`config.mk`:
```
export PLATFORM = asap7
export DESIGN_NAME = keypad_scan
export DESIGN_NICKNAME = d
export VERILOG_FILES = /design/src/rtl/keypad_pkg.sv /design/src/rtl/keypad_scan_col_sync.sv /design/src/rtl/keypad_scan.sv
export SDC_FILE = /design/constraint.sdc
export NUM_CORES = 1
export LEC_CHECK = 0
export BUFFER_PORTS_ARGS = -buffer_cell BUFx4_ASAP7_75t_R
export CAP_MARGIN = 10
export CORE_AREA = 1 1 13.9 10.9
export CORNER = TC
export DETAILED_ROUTE_END_ITERATION = 7
export DIE_AREA = 0 0 14.9 11.9
export MAX_ROUTING_LAYER = M5
export SKIP_LAST_GASP = 1
export SLEW_MARGIN = 0
export SYNTH_ARGS = -nofsm -noshare
export SYNTH_HDL_FRONTEND = slang
export SYNTH_SLANG_ARGS = --single-unit
```
`constraint.sdc`:
```
# times in ps, capacitances in fF
create_clock -name CLK -period 488 [get_ports CLK]
set_input_delay 97.6 -clock CLK [delete_from_list [all_inputs] [get_ports CLK]]
set_output_delay 97.6 -clock CLK [all_outputs]
set_load 1 [all_outputs]
```
`src/rtl/keypad_pkg.sv`:
```
// keypad_pkg
// Shared definitions for the 4x3 matrix keypad front end.
//   - KEY_* : 4-bit key codes (digits 0-9, star, hash, plus the
//             frame-level NONE / MULTI results)
//   - state_t : debounce FSM states
//   - code_to_onehot : digit code -> 10-bit K pattern (K[9-d] marks digit d)
//   - pos_to_code : (row, column) position on the keypad -> key code
package keypad_pkg;

    localparam logic [3:0] KEY_0     = 4'd0;
    localparam logic [3:0] KEY_1     = 4'd1;
    localparam logic [3:0] KEY_2     = 4'd2;
    localparam logic [3:0] KEY_3     = 4'd3;
    localparam logic [3:0] KEY_4     = 4'd4;
    localparam logic [3:0] KEY_5     = 4'd5;
    localparam logic [3:0] KEY_6     = 4'd6;
    localparam logic [3:0] KEY_7     = 4'd7;
    localparam logic [3:0] KEY_8     = 4'd8;
    localparam logic [3:0] KEY_9     = 4'd9;
    localparam logic [3:0] KEY_STAR  = 4'd10;
    localparam logic [3:0] KEY_HASH  = 4'd11;
    localparam logic [3:0] KEY_NONE  = 4'd12;
    localparam logic [3:0] KEY_MULTI = 4'd13;

    typedef enum logic [1:0] {
        IDLE,
        CAND,
        HELD
    } state_t;

    // Non-digit codes produce an all-zero pattern.
    function automatic logic [9:0] code_to_onehot(input logic [3:0] code);
        logic [9:0] k;
        k = '0;
        if (code <= KEY_9) begin
            k = 10'b10_0000_0000 >> code;
        end
        return k;
    endfunction

    // Row-major position index r*3+c walks 1..9, then '*', '0', '#'.
    function automatic logic [3:0] pos_to_code(input logic [1:0] row,
                                               input logic [1:0] col);
        logic [3:0] idx;
        logic [3:0] code;
        idx = ({2'b00, row} * 4'd3) + {2'b00, col};
        case (idx)
            4'd9:    code = KEY_STAR;
            4'd10:   code = KEY_0;
            4'd11:   code = KEY_HASH;
            default: code = idx + 4'd1;
        endcase
        return code;
    endfunction

endpackage

```
`src/rtl/keypad_scan_col_sync.sv`:
```
// col_sync
// Two-flop synchroniser for a bus of independent asynchronous inputs.
// Both stages reset to all-ones so a pulled-up (idle) input reads as idle
// straight out of reset.
//   clk   : clock
//   rst_n : asynchronous active-low reset
//   d     : asynchronous input bus
//   q     : synchronised output bus (2 clocks of latency)
module col_sync #(
    parameter int WIDTH = 3
) (
    input  logic             clk,
    input  logic             rst_n,
    input  logic [WIDTH-1:0] d,
    output logic [WIDTH-1:0] q
);

    logic [WIDTH-1:0] meta_q;
    logic [WIDTH-1:0] sync_q;

    always_ff @(posedge clk or negedge rst_n) begin
        if (!rst_n) begin
            meta_q <= '1;
            sync_q <= '1;
        end else begin
            meta_q <= d;
            sync_q <= meta_q;
        end
    end

    assign q = sync_q;

endmodule

```
`src/rtl/keypad_scan.sv`:
```
// keypad_scan
// Scans a 4-row x 3-column matrix keypad, resolves each full scan frame to
// NONE / single key / MULTI, debounces the frame results and emits exactly
// one single-clock event per accepted press.
//   CLK   : clock
//   RST_N : asynchronous active-low reset
//   COL_N : keypad columns, active-low, asynchronous
//   ROW_N : row drive, active-low, one-cold
//   K     : one-hot digit pulse, K[9-d] marks digit d
//   del   : delete pulse for the '#' key
module keypad_scan
    import keypad_pkg::*;
#(
    parameter int SCAN_DIV = 1000,
    parameter int DEBOUNCE = 4
) (
    input  logic       CLK,
    input  logic       RST_N,
    input  logic [2:0] COL_N,
    output logic [3:0] ROW_N,
    output logic [9:0] K,
    output logic       del
);

    localparam int SLOT_W = $clog2(SCAN_DIV);
    localparam int CNT_W  = $clog2(DEBOUNCE + 1);
    localparam logic [SLOT_W-1:0] SLOT_LAST = SLOT_W'(SCAN_DIV - 1);
    localparam logic [CNT_W-1:0]  CNT_MAX   = CNT_W'(DEBOUNCE);

    logic [2:0]        col_n_s;
    logic [2:0]        closed;

    logic [SLOT_W-1:0] slot_q, slot_d;
    logic [1:0]        row_q, row_d;
    logic [1:0]        acc_cnt_q, acc_cnt_d;
    logic [3:0]        acc_code_q, acc_code_d;
    state_t            state_q, state_d;
    logic [3:0]        cand_q, cand_d;
    logic [CNT_W-1:0]  cnt_q, cnt_d;
    logic [9:0]        k_q, k_d;
    logic              del_q, del_d;

    logic              slot_last;
    logic              frame_end;
    logic [1:0]        row_hits;
    logic [1:0]        first_col;
    logic [2:0]        hit_sum;
    logic [1:0]        merged_cnt;
    logic [3:0]        merged_code;
    logic [3:0]        frame_code;
    logic              frame_single;
    logic [CNT_W-1:0]  cnt_inc;
    logic              emit;
    logic [3:0]        emit_code;

    col_sync #(
        .WIDTH(3)
    ) u_col_sync (
        .clk  (CLK),
        .rst_n(RST_N),
        .d    (COL_N),
        .q    (col_n_s)
    );

    assign closed = ~col_n_s;

    // Slot/row timebase plus per-frame closure accumulation. Each row's
    // columns are folded in on the last clock of its slot; the closure count
    // saturates at 2 because anything beyond one closure is simply MULTI.
    // Only the first closure's code is kept, since it is only used when the
    // frame turns out to contain exactly one.
    always_comb begin
        slot_last = (slot_q == SLOT_LAST);
        frame_end = slot_last && (row_q == 2'd3);
        slot_d    = slot_last ? '0 : slot_q + 1'b1;
        row_d     = slot_last ? row_q + 2'd1 : row_q;

        row_hits  = 2'(closed[0]) + 2'(closed[1]) + 2'(closed[2]);
        first_col = closed[0] ? 2'd0 : (closed[1] ? 2'd1 : 2'd2);

        hit_sum     = {1'b0, acc_cnt_q} + {1'b0, row_hits};
        merged_cnt  = (hit_sum >= 3'd2) ? 2'd2 : hit_sum[1:0];
        merged_code = (acc_cnt_q == 2'd0) ? pos_to_code(row_q, first_col) : acc_code_q;

        case (merged_cnt)
            2'd0:    frame_code = KEY_NONE;
            2'd1:    frame_code = merged_code;
            default: frame_code = KEY_MULTI;
        endcase
        frame_single = (frame_code <= KEY_HASH);

        acc_cnt_d  = acc_cnt_q;
        acc_code_d = acc_code_q;
        if (frame_end) begin
            acc_cnt_d  = '0;
            acc_code_d = '0;
        end else if (slot_last) begin
            acc_cnt_d  = merged_cnt;
            acc_code_d = merged_code;
        end
    end

    // Debounce FSM, advanced once per frame. The counter counts matching
    // frames in CAND and empty frames in HELD, so it is cleared on entry to
    // HELD to give the full release window.
    always_comb begin
        state_d   = state_q;
        cand_d    = cand_q;
        cnt_d     = cnt_q;
        emit      = 1'b0;
        emit_code = cand_q;
        cnt_inc   = (cnt_q == CNT_MAX) ? CNT_MAX : cnt_q + 1'b1;

        if (frame_end) begin
            case (state_q)
                IDLE: begin
                    if (frame_single) begin
                        cand_d = frame_code;
                        if (DEBOUNCE == 1) begin
                            emit      = 1'b1;
                            emit_code = frame_code;
                            cnt_d     = '0;
                            state_d   = HELD;
                        end else begin
                            cnt_d   = CNT_W'(1);
                            state_d = CAND;
                        end
                    end
                end
                CAND: begin
                    if (frame_code == cand_q) begin
                        if (cnt_inc == CNT_MAX) begin
                            emit    = 1'b1;
                            cnt_d   = '0;
                            state_d = HELD;
                        end else begin
                            cnt_d = cnt_inc;
                        end
                    end else begin
                        cnt_d   = '0;
                        state_d = IDLE;
                    end
                end
                HELD: begin
                    if (frame_code == KEY_NONE) begin
                        if (cnt_inc == CNT_MAX) begin
                            cnt_d   = '0;
                            state_d = IDLE;
                        end else begin
                            cnt_d = cnt_inc;
                        end
                    end else begin
                        cnt_d = '0;
                    end
                end
                default: begin
                    cnt_d   = '0;
                    state_d = IDLE;
                end
            endcase
        end

        // '*' yields neither a digit pattern nor del.
        k_d   = emit ? code_to_onehot(emit_code) : '0;
        del_d = emit && (emit_code == KEY_HASH);
    end

    always_ff @(posedge CLK or negedge RST_N) begin
        if (!RST_N) begin
            slot_q     <= '0;
            row_q      <= '0;
            acc_cnt_q  <= '0;
            acc_code_q <= '0;
            state_q    <= IDLE;
            cand_q     <= '0;
            cnt_q      <= '0;
            k_q        <= '0;
            del_q      <= 1'b0;
        end else begin
            slot_q     <= slot_d;
            row_q      <= row_d;
            acc_cnt_q  <= acc_cnt_d;
            acc_code_q <= acc_code_d;
            state_q    <= state_d;
            cand_q     <= cand_d;
            cnt_q      <= cnt_d;
            k_q        <= k_d;
            del_q      <= del_d;
        end
    end

    assign ROW_N = ~(4'b0001 << row_q);
    assign K     = k_q;
    assign del   = del_q;

endmodule

```
## Word-level counts from Yosys, hierarchy flattened

Index checks and enable logic that the tools add are counted.

| storage, ports and cells | value |
|---|---|
| bits in registers | 44 |
| output and inout bits | 15 |
| word-level logic and storage cells | 82 |

| cells by class | value |
|---|---|
| $add $sub $neg | 8 |
| multipliers | 1 |
| magnitude comparators | 3 |
| equal/unequal tests | 17 |
| shifts and indexed selects | 2 |
| muxes and demuxes | 29 |
| bitwise operators | 2 |
| reductions and logical operators | 9 |

Operator list:

| cell | count |
|---|---|
| 2-to-1 mux 10 bit | 3 |
| == test 4 bit, second input constant | 5 |
| 2-to-1 mux 2 bit | 10 |
| 2-to-1 mux 3 bit | 5 |
| 2-to-1 mux 4 bit | 3 |
| case mux 4 bit (3 select lines) | 1 |
| adder 10 x 1 -> 10 bit, second input constant | 1 |
| == test 10 bit, second input constant | 1 |
| right shift 10 x 4 -> 10 bit, first input constant | 1 |
| case mux 3 bit (3 select lines) | 1 |
| less-or-equal comparator 4 bit, second input constant | 2 |
| case mux 4 bit (2 select lines) | 1 |
| == test 3 bit, second input constant | 2 |
| zero test 2 bit | 3 |
| != test 2 bit, second input constant | 3 |
| case mux 2 bit (3 select lines) | 1 |
| AND reduction 5 bit | 1 |
| adder 4 x 1 -> 4 bit, second input constant | 1 |
| adder 4 x 2 -> 4 bit | 1 |
| == test 2 x 1 -> 1 bit, second input constant | 2 |
| == test 2 bit, second input constant | 2 |
| == test 4 bit | 1 |
| multiplier 2 x 2 -> 4 bit, second input constant | 1 |
| 2-to-1 mux 1 bit | 4 |
| other kinds (14) | 15 |

## Logic depth before layout (Yosys ltp)

Gate-level depths: netlist of the first run.

| depth | value |
|---|---|
| word-level depth | 13 |
| gate-level depth with buffers | 11 |
| gate-level depth less buffers | 9 |

## Hierarchy

From an unflattened synthesis of the first run, not the netlist that was laid out.

| unflattened totals | value |
|---|---|
| cell total of the unflattened synthesis | 235 |
| area total of the unflattened synthesis | 34.905 um^2 |

By module, submodules not included:

| module | instances | cells each | area each (um^2) | seq. area each (um^2) |
|---|---|---|---|---|
| keypad_scan | 1 | 222 | 32.149 | 14.405 |
| col_sync | 1 | 13 | 2.756 | 2.274 |

## Worst setup path after synthesis of the first run

OpenSTA, ideal clock, no wires.

| timing path | value |
|---|---|
| path kind | register to register |
| from | register u_col_sync.sync_q[0], in the netlist u_col_sync.q[0] |
| to | register k_q[3], in the netlist K[3] |
| setup time | 24.3 ps |
| arrival time | 358.6 ps |
| slack | 105.0 ps |
| cell stages (with the launch flop) | 11 |
| buffers on the path | 2 |
| path through | DFFASRHQNx1 BUFx6f XNOR2x2 NAND2x1 AO22x2 OA211x2 OR4x1 AOI211x1 AND2x2 BUFx6f AND5x1 |

| on the way | value |
|---|---|
| cells in the longest elaborated chain, start to end | 13 |

RTL lines:

| item | line | text |
|---|---|---|
| start: declaration | keypad_scan_col_sync.sv:19 | `logic [WIDTH-1:0] sync_q;` |
| start signal: assignment | keypad_scan_col_sync.sv:27 | `sync_q <= meta_q;` |
| inverter 3 bit * | keypad_scan.sv:65 | `assign closed = ~col_n_s;` |
| adder 1 x 1 -> 2 bit | keypad_scan.sv:78 | `row_hits = 2'(closed[0]) + 2'(closed[1]) + 2'(closed[2]);` |
| adder 2 x 1 -> 2 bit | keypad_scan.sv:78 |  |
| adder 2 x 2 -> 3 bit | keypad_scan.sv:81 | `hit_sum = {1'b0, acc_cnt_q} + {1'b0, row_hits};` |
| greater-or-equal comparator 3 x 2 -> 1 bit | keypad_scan.sv:82 | `merged_cnt = (hit_sum >= 3'd2) ? 2'd2 : hit_sum[1:0];` |
| 2-to-1 mux 2 bit | keypad_scan.sv:82 |  |
| == test 2 x 1 -> 1 bit or zero test 2 bit (tied branches) | keypad_scan.sv:85 | `case (merged_cnt)` |
| case mux 4 bit (2 select lines) * | keypad_scan.sv:85 |  |
| == test 4 bit * | keypad_scan.sv:131 | `if (frame_code == cand_q) begin` |
| 2-to-1 mux 1 bit * | keypad_scan.sv:131 |  |
| 2-to-1 mux 1 bit * | keypad_scan.sv:115 | `case (state_q)` |
| 2-to-1 mux 1 bit * | keypad_scan.sv:114 | `if (frame_end) begin` |
| 2-to-1 mux 10 bit * | keypad_scan.sv:164 | `k_d = emit ? code_to_onehot(emit_code) : '0;` |
| net k_d[3] | keypad_scan.sv:40 | `logic [9:0] k_q, k_d;` |
| end signal: assignment | keypad_scan.sv:187 | `k_q <= k_d;` |
| end: declaration | keypad_scan.sv:40 |  |

The timed path passes the listed nets; every way through them passes the cells marked *.
A chain may end at the register's enable or synchronous reset.

## Worst setup path after layout of the first run

| timing path | value |
|---|---|
| from | register row_q[0] |
| to | register del_q, in the netlist del |

| on the way | value |
|---|---|
| cells in the longest elaborated chain, start to end | 11 |

RTL lines:

| item | line | text |
|---|---|---|
| start: declaration | keypad_scan.sv:34 | `logic [1:0] row_q, row_d;` |
| start signal: assignment | keypad_scan.sv:181 | `row_q <= row_d;` |
| multiplier 2 x 2 -> 4 bit | keypad_pkg.sv:46 | `idx = ({2'b00, row} * 4'd3) + {2'b00, col};` |
| adder 4 x 2 -> 4 bit | keypad_pkg.sv:46 |  |
| adder 4 x 1 -> 4 bit or == test 4 bit (tied branches) | keypad_pkg.sv:51, keypad_pkg.sv:47 |  |
| case mux 4 bit (3 select lines) | keypad_pkg.sv:47 | `case (idx)` |
| 2-to-1 mux 4 bit | keypad_scan.sv:83 | `merged_code = (acc_cnt_q == 2'd0) ? pos_to_code(row_q, first_col) : acc_code_q;` |
| case mux 4 bit (2 select lines) | keypad_scan.sv:85 |  |
| == test 4 bit | keypad_scan.sv:131 |  |
| 2-to-1 mux 1 bit | keypad_scan.sv:131 |  |
| 2-to-1 mux 1 bit | keypad_scan.sv:115 |  |
| 2-to-1 mux 1 bit * | keypad_scan.sv:114 |  |
| logical AND 1 bit * | keypad_scan.sv:165 | `del_d = emit && (emit_code == KEY_HASH);` |
| net del_d | keypad_scan.sv:41 | `logic del_q, del_d;` |
| end signal: assignment | keypad_scan.sv:188 | `del_q <= del_d;` |
| end: declaration | keypad_scan.sv:41 |  |

Marks and branches as above.

==> results of run 1 <==
-- cells in the mapped netlist (all sizes together), types with 8 or more instances --
library cell	instances
AND2	8
AND3	9
AND5	9
AO21	10
BUF	14
DFFASRHQN	44
INV	32
NAND2	16
NOR2	10
OA21	13
OA211	9
OAI21	11
OR3	13
-- through the flow --
step                hold WS (ps)  utilization, %  cell area [sq um]  setup slack, ps
global route                41.7            33.5               41.8             46.4
global placement            46.6            32.8               40.9             63.6
finish                      44.9            33.5               41.8             61.3
floorplan                   46.6               -               38.4              105
CTS                         43.5            33.5               41.8             62.1
detailed placement          47.6            32.8               40.9             61.8
-- how the worst max path moves through the flow --
stage | from | end | slack, ps | depth (start not counted)
after floorplan | u_col_sync.q[0] | K[3] | 105 | 10
after global placement | row_q[0] | K[0] | 64 | 9
after detailed placement | row_q[0] | del | 62 | 9
after CTS | row_q[0] | del | 62 | 9
after global routing | row_q[0] | del | 46 | 9
final | row_q[0] | del | 61 | 9
-- layout make-up --
| type | instances | area (sq um) | share of cell area [%] |
|---|---|---|---|
| Timing Repair Buffer | 19 | 1.94 | 4.64 |
| Inverter | 32 | 1.47 | 3.52 |
| Sequential cell | 44 | 16.7 | 39.9 |
| Tie cell | 44 | 1.92 | 4.60 |
| Clock buffer | 6 | 0.714 | 1.71 |
| Multi-Input combinational cell | 156 | 16.8 | 40.2 |
| Tap cell | 72 | 2.10 | 5.02 |
| Clock inverter | 2 | 0.160 | 0.384 |
-- registers in the layout (all words and copies together), names as in the netlist, 2 cells and up --
| register | flops |
|---|---|
| acc_code_q | 4 |
| row_q | 2 |
| acc_cnt_q | 2 |
| slot_q | 10 |
| K | 10 |
| u_col_sync.q | 3 |
| state_q | 2 |
| u_col_sync.meta_q | 3 |
| cnt_q | 3 |
| cand_q | 4 |
-- worst max-delay path: stages (launching register included) --
cell,delay [ps]
DFFASRHQNx1,105
NOR2x2,41
INVx3,19
OA21x2,21
OA211x2,33
OA31x2,25
OR4x1,41
AOI211x1,34
AND2x2,41
AND5x1,45
-- cells by family (layout without fill, tap and decap cells) --
family	count (synthesis)	in the layout	share of synthesized area (%)
and+or+nand+nor	88	88	23.3
AOI/OAI and AO/OA	60	60	19.3
DFF	44	44	45.6
xor gates and xnor gates	8	8	3.51
buffers and inverters	46	59	8.22
other	1	44	0.120
-- power breakdown --
| group | switching (mW) | total, mW | internal, mW | leakage [nW] |
|---|---|---|---|---|
| sequential | 0.000996 | 0.0647 | 0.0637 | 6.62 |
| combinational | 0.00933 | 0.0149 | 0.00559 | 23.0 |
| clock | 0.0358 | 0.0648 | 0.0290 | 1.08 |
-- routing by layer --
metal / part of all wire, % / routed length [um]
M2: 48 / 291
M4: 7.1 / 43
M6: 0 / 0
M5: 0.99 / 6
M7: 0 / 0
M3: 44 / 267
-- cell usage in the layout, fill, tap and decap left out, drive strengths merged, types with 9 or more instances in the layout --
master	n
DFFASRHQN	44
AND3	9
OR3	13
INV	34
TIEHI	44
OA211	9
AND5	9
BUF	25
OAI21	11
OA21	13
AO21	10
NAND2	16
NOR2	10
==> run metrics, run 1 <==
status finished clean; Final period util 87.4%; reg2reg start row_q[0]; worst-margin pin slew 123 ps; CTS tree done; worst-path fanout max 11; Crit Path Class reg2reg; WL per Instance 1.62 um; PortBufs 19; global route overflow 0; count of hold-fix buffers inserted at cts 0; n_diodes 0; Hold Path Cell Cnt 1; DR DRC count 0; Final Slew Violations 0; leading post-synthesis cells by cell area DFFASRHQNx1, NAND2x1, OA21x2, OAI21x1, INVx1; routed vias 2,415; gp weighted congestion 0.591; Ys Warns 1; Hold Crit Class in2reg; Reg clk slew, reported paths 25 ps; Worst EP required 528 ps; Resize count post-CTS 0; fin nets 307; Starting DRT DRC Count 75; Total Power 0.144 mW; Seq/Total Area, Yosys 45.6%; fill count 593; Core Box Area 125 sq um; total track usage 5.83%; crit end category register; Max-Slew Margin vs Limit 61.6%; CP arrival 466 ps; Min-Delay Startpoint COL_N[2]; placed insts 367; Worst Skew 3.12 ps; setup violators final 0; Area growth syn-to-layout 14.4%; drt pass-1 iters 3; crit start category register; Post-DP HPWL 447 um; min cycle time layout 427 ps; Synth Flop Type DFFASRHQNx1; Synth Cell Area 36.6 sq um; FF+latch count, synth 44; Max-cap violations 0; FP Rows 36; Post-CTS Setup Bufs 0; r2r endpoint del; r2r setup slk 61 ps; post-route ant nets 0; CTS buffer count 5; clk sink count 44; worst hold endpoint u_col_sync.meta_q[2]; clk buf depth 2; grt M2 use 11.9%; final wirelength 608 um; Initial Util 29.3%; largest area contributor in the netlist DFFASRHQNx1; vias in the first global route 2,153; final hold vios 0; global routing usage on M3 7.57%; die area 177 sq um; worst vdd ir 0.00125 V; Leak Pwr 30.7 nW; post-synthesis instance total 247; Yosys top cell area share 45.6%; Syn Area/Cell 0.148 sq um; H-Tree Depth 2; busiest layer in global routing M2; Max Clk Rate 2.34 GHz; global routing usage on M4 1.56%; Synth async-reset ratio 100%; pin count of the biggest net entering global routing 45; IO Count 20; FF-to-FF path depth 9; share of cells above drive strength 1 26.7%; Layout Cells excl Fill 375; worst skew pair latency 57 ps; clock tree root driver cell BUFx4; setup tns final 0 ps; Vias per Instance 6.44; Pwr Density 3450 mW/mm^2; Distinct cells, synth 33; Chip Width 14.9 um; first-pass GRT wire length 1030 um; die height 11.9 um; RSZ-0062 raised after global routing false
No activity file was read; power rests on OpenSTA's default activity.
==> run 2: changes to the inputs <==
--- a/config.mk
+++ b/config.mk
@@ -7,10 +7,11 @@
 export LEC_CHECK = 0
 export BUFFER_PORTS_ARGS = -buffer_cell BUFx4_ASAP7_75t_R
 export CAP_MARGIN = 10
-export CORE_AREA = 1 1 13.9 10.9
+export CORE_AREA = 1.5 1.5 14.4 11.4
 export CORNER = TC
 export DETAILED_ROUTE_END_ITERATION = 7
-export DIE_AREA = 0 0 14.9 11.9
+export DIE_AREA = 0 0 15.9 12.9
+export GPL_TIMING_DRIVEN = 0
 export MAX_ROUTING_LAYER = M5
 export SKIP_LAST_GASP = 1
 export SLEW_MARGIN = 0
==> run metrics, run 2 (synthesis results as in run 1) <==
gp weighted congestion 0.555 (-6.0%); pin count of the biggest net entering global routing 45 (unchanged); global route overflow 0 (unchanged); CTS buffer count 5 (unchanged); Total Power 0.148 mW (+2.4%); Routed M3 length 275 um (+3.0%); fill count 589 (-0.67%); Chip Width 15.9 um (+6.7%); final hold vios 0 (unchanged); die height 12.9 um (+8.4%); routed vias 2,385 (-1.2%); Min-Delay Startpoint COL_N[0]; crit start category register; r2r setup slk 82 ps (+21 ps); n_diodes 0 (unchanged); CTS tree done; H-Tree Depth 2 (unchanged); worst hold endpoint u_col_sync.meta_q[0]; worst-margin pin slew 124 ps (+1.68 ps); FF-to-FF path depth 10 (+1); Crit Path Class reg2reg; setup tns final 0 ps (unchanged); worst-path fanout max 10 (-1); Worst EP required 528 ps (about the same); crit end category register; share of cells above drive strength 1 30.0% (+3.2 points); Core Box Area 125 sq um (unchanged); Max-cap violations 0 (unchanged); dpl ws 81.7 ps (+20.0 ps); first-pass GRT wire length 1030 um (+0.49%); footprint of the multi-input gates 16.8 sq um (unchanged); Post-DP HPWL 464 um (+3.8%); Max Clk Rate 2.46 GHz (+5.1%); Worst Skew 3.69 ps (+0.572 ps); FP Rows 36 (unchanged); worst skew pair latency 57 ps (about the same); post-route cell area 43.4 sq um (+3.8%); fin nets 321 (+4.6%); WL per Instance 1.60 um (-1.2%); Resize count post-CTS 0 (unchanged); vias in the first global route 2,176 (+1.1%); status finished clean; Final period util 83.2% (-4.3 points); wl on M2 290 um (-0.34%); post-route ant nets 0 (unchanged); Vias per Instance 6.13 (-4.8%); top routing layer in use M5; RSZ-0062 raised after global routing false; die area 205 sq um (+16%); Starting DRT DRC Count 78 (+4.0%); r2r endpoint K[5]; most frequent cells in the layout DFFASRHQNx1, TIEHIx1, INVx1, BUFx4, NAND2x1; PortBufs 19 (unchanged); Pwr Density 3410 mW/mm^2 (-1.4%); clk buf depth 2 (unchanged); Max-Slew Margin vs Limit 61.1% (-0.52 points); minimum hold slack 45.1 ps (+0.258 ps); reg2reg start u_col_sync.q[0]; final worst slack 82.1 ps (+20.8 ps); DP Area 42.5 sq um (+3.7%); min cycle time layout 406 ps (-20.8 ps); Reg clk slew, reported paths 25 ps (about the same); Hold Path Cell Cnt 1 (unchanged); clk sink count 44 (unchanged); Post-CTS Setup Bufs 0 (unchanged); total track usage 5.03% (-0.80 points); final wirelength 623 um (+2.5%); drt pass-1 iters 2 (-1); Initial Util 29.3% (unchanged); DR DRC count 0 (unchanged); Final Slew Violations 0 (unchanged); clock tree root driver cell BUFx4; Area growth syn-to-layout 18.7%; Leak Pwr 34.2 nW (+11%); worst vdd ir 0.000943 V (-25%); CP arrival 446 ps (-21 ps); setup violators final 0 (unchanged); M4 WL 50 um (+16%); register area 16.7 sq um (unchanged); Hold Crit Class in2reg; count of hold-fix buffers inserted at cts 0 (unchanged); IO Count 20 (unchanged)
[run 2: cell count changes in the layout (fill, tap and decap cells not counted)]
cell    change
BUFx6f      +7
BUFx10      -1
BUFx8       +2
INVx4       -1
BUFx2       +7
[run 2: routing by layer]
metal | global-route usage [%] | vias up
M7 | - | -
M1 | - | 956
M6 | - | 0
M2 | 9.68 | 1348
M3 | 6.67 | 75
M5 | 0.726 | 0
M4 | 1.92 | 6
[run 2: power by group]
part | total [mW] | switching [mW] | internal (mW)
combinational | 0.0164 | 0.0102 | 0.00616
clock | 0.0674 | 0.0343 | 0.0331
sequential | 0.0640 | 0.000340 | 0.0637
total | 0.148 | 0.0448 | 0.103
[run 2: how the worst max path moves through the flow]
stage / from / endpoint / cells past startpoint
final: u_col_sync.q[0] / K[5] / 10
after global routing: u_col_sync.q[0] / K[7] / 10
after CTS: u_col_sync.q[0] / K[5] / 10
after detailed placement: u_col_sync.q[0] / K[8] / 10
after global placement: u_col_sync.q[0] / K[7] / 10
after floorplan: u_col_sync.q[0] / K[3] / 10
[run 2: worst max-delay path, cell delays in order, from the launching register on]
cell,delay (ps)
DFFASRHQNx1,63
BUFx6f,27
XNOR2x2,33
NAND2x1,13
AO22x2,36
OA211x2,41
OR4x1,41
AOI211x1,36
AND2x2,32
BUFx6f,21
AND5x1,42
[run 2: cell type report]
type,count,area share (%)
Clock inverter,1,0.168
Tap cell,72,4.84
Multi-Input combinational cell,156,38.8
Sequential cell,44,38.4
Inverter,32,3.39
Timing Repair Buffer,19,4.47
Buffer,14,3.53
Tie cell,44,4.43
Clock buffer,7,1.98
[run 2: through the flow]
| stage | cells | util, % |
|---|---|---|
| floorplan | 290 | - |
| global placement | 381 | 34.0 |
| detailed placement | 381 | 34.0 |
| CTS | 389 | 34.7 |
| global route | 389 | 34.7 |
| finish | 389 | 34.7 |
==> run 3: changes to the inputs <==
==> constraint.sdc (replaced) <==
# times in ps, capacitances in fF
create_clock -name CLK -period 415 [get_ports CLK]
set_input_delay 83 -clock CLK [delete_from_list [all_inputs] [get_ports CLK]]
set_output_delay 83 -clock CLK [all_outputs]
set_load 1 [all_outputs]
==> run metrics, run 3 (synthesis results as in run 1) <==
status finished clean; Max-cap violations 0 (unchanged); worst-margin pin slew 122 ps (-2.06 ps); Final period util 95.1% (+12 points); final hold vios 0 (unchanged); RSZ-0062 raised after global routing false; Post-DP HPWL 464 um (unchanged); Reg power frac 43.3% (about the same); final worst slack 20.2 ps (-62.0 ps); min cycle time layout 395 ps (-11.0 ps); Leak Pwr 34.6 nW (+1.2%); Worst Skew 3.54 ps (-0.154 ps); Starting DRT DRC Count 72 (-7.7%); DR DRC count 0 (unchanged); Initial Util 29.3% (unchanged); Final Slew Violations 0 (unchanged); Total Power 0.174 mW (+18%); Vias per Instance 6.10 (-0.51%); clock tree root driver cell BUFx4; clk buf depth 2 (unchanged); WL per Instance 1.60 um (-0.35%); DP Area 42.5 sq um (unchanged); fin nets 323 (+0.62%); crit start category register; Max Clk Rate 2.53 GHz (+2.8%); utilization after layout 34.9% (+0.14 points); H-Tree Depth 2 (unchanged); combinational share of power 11.1% (about the same); CP arrival 435 ps (-11 ps); Max-Slew Margin vs Limit 61.8% (+0.64 points); CTS buffer count 5 (unchanged); cell-internal power 0.121 mW (+18%); pin count of the biggest net entering global routing 45 (unchanged); clock share of power 45.6% (about the same); Chip Width 15.9 um (unchanged); global route overflow 0 (unchanged); setup violators final 0 (unchanged); Resize count post-CTS 0 (unchanged); Post-CTS Setup Bufs 0 (unchanged); placed insts 381 (unchanged); dpl ws 8.75 ps (-73.0 ps); CTS tree done; max incr delay on CP 63 ps (about the same); first-pass GRT wire length 1030 um (unchanged); Area growth syn-to-layout 19.2%; FP Rows 36 (unchanged); clk sink count 44 (unchanged); minimum hold slack 30.5 ps (-14.6 ps); CP most frequent cell BUFx6f; PortBufs 19 (unchanged); r2r setup slk 20 ps (-62 ps); count of hold-fix buffers inserted at cts 0 (unchanged); die area 205 sq um (unchanged); Core Box Area 125 sq um (unchanged); vias in the first global route 2,176 (unchanged); Hold Crit Class in2reg; Pwr Density 3990 mW/mm^2 (+17%); crit end category register; routed vias 2,385 (unchanged); worst vdd ir 0.00111 V (+18%); worst-path fanout max 10 (unchanged); P_sw 0.0528 mW (+18%); post-route cell area 43.6 sq um (+0.40%); n_diodes 0 (unchanged); slowest CP cell DFFASRHQNx1; Worst EP required 455 ps (-73 ps); die height 12.9 um (unchanged); Layout Cells excl Fill 391 (+0.51%); Crit Path Class reg2reg; Net Sw Frac 30.4% (+0.042 points); setup tns final 0 ps (unchanged); gp weighted congestion 0.555 (unchanged); Reg clk slew, reported paths 25 ps (about the same); post-route ant nets 0 (unchanged); most frequent cells in the layout DFFASRHQNx1, TIEHIx1, INVx1, BUFx4, NAND2x1; drt pass-1 iters 2 (unchanged); IO Count 20 (unchanged); worst skew pair latency 57 ps (about the same); share of cells above drive strength 1 30.4% (+0.44 points); total track usage 5.03% (unchanged); final wirelength 624 um (+0.16%); crit-path cells BUFx6f > XNOR2x2 > NAND2x1 > AO22x2 > OA211x2 > OR4x1 > AOI211x1 > AND2x2 > BUFx6f > AND5x1
[run 3: cell types whose count changed in the layout (fill, tap and decap cells not counted)]
cell / change
BUFx3: +2
[run 3: routing by layer]
metal	GRT usage, %	up-vias	wire length (um)
M7	-	-	0
M6	-	0	0
M5	0.726	0	7
M4	1.92	6	55
M3	6.67	85	273
M2	9.68	1334	288
M1	-	960	-
[run 3: worst paths after layout]
path | depth (start not counted) | start | end
max in group asynchronous | 1 | RST_N | u_col_sync.q[2]
min reg2reg | 1 | u_col_sync.meta_q[2] | u_col_sync.q[2]
max reg2reg | 10 | u_col_sync.q[0] | K[5]
max | 10 | u_col_sync.q[0] | K[5]
min in group asynchronous | 1 | RST_N | slot_q[2]
min | 1 | COL_N[0] | u_col_sync.meta_q[0]
[run 3: critical path: cells and delay by family (launching register included)]
kind,cells,cell delay (ps)
flip-flops,1,63
AND/OR/NAND/NOR,4,125
buffers and inverters,2,48
XOR/XNOR,1,33
AO/OA/AOI/OAI,3,105
[run 3: layout make-up]
type                            count  area, sq um
Sequential cell                    44         16.7
Multi-Input combinational cell    156         16.8
Timing Repair Buffer               21         2.11
Tap cell                           72         2.10
Inverter                           32         1.47
Fill cell                         588         81.3
Clock inverter                      1       0.0729
Clock buffer                        7        0.860
Buffer                             14         1.53
Tie cell                           44         1.92
[run 3: power groups by stage]
stage | Clock (mW) | Combinational [mW] | Sequential (mW)
floorplan | 0 | 0.0146 | 0.0777
global placement | 0 | 0.0191 | 0.0778
detailed placement | 0 | 0.0192 | 0.0778
CTS | 0.0811 | 0.0192 | 0.0753
global route | 0.0857 | 0.0205 | 0.0753
finish | 0.0793 | 0.0193 | 0.0753
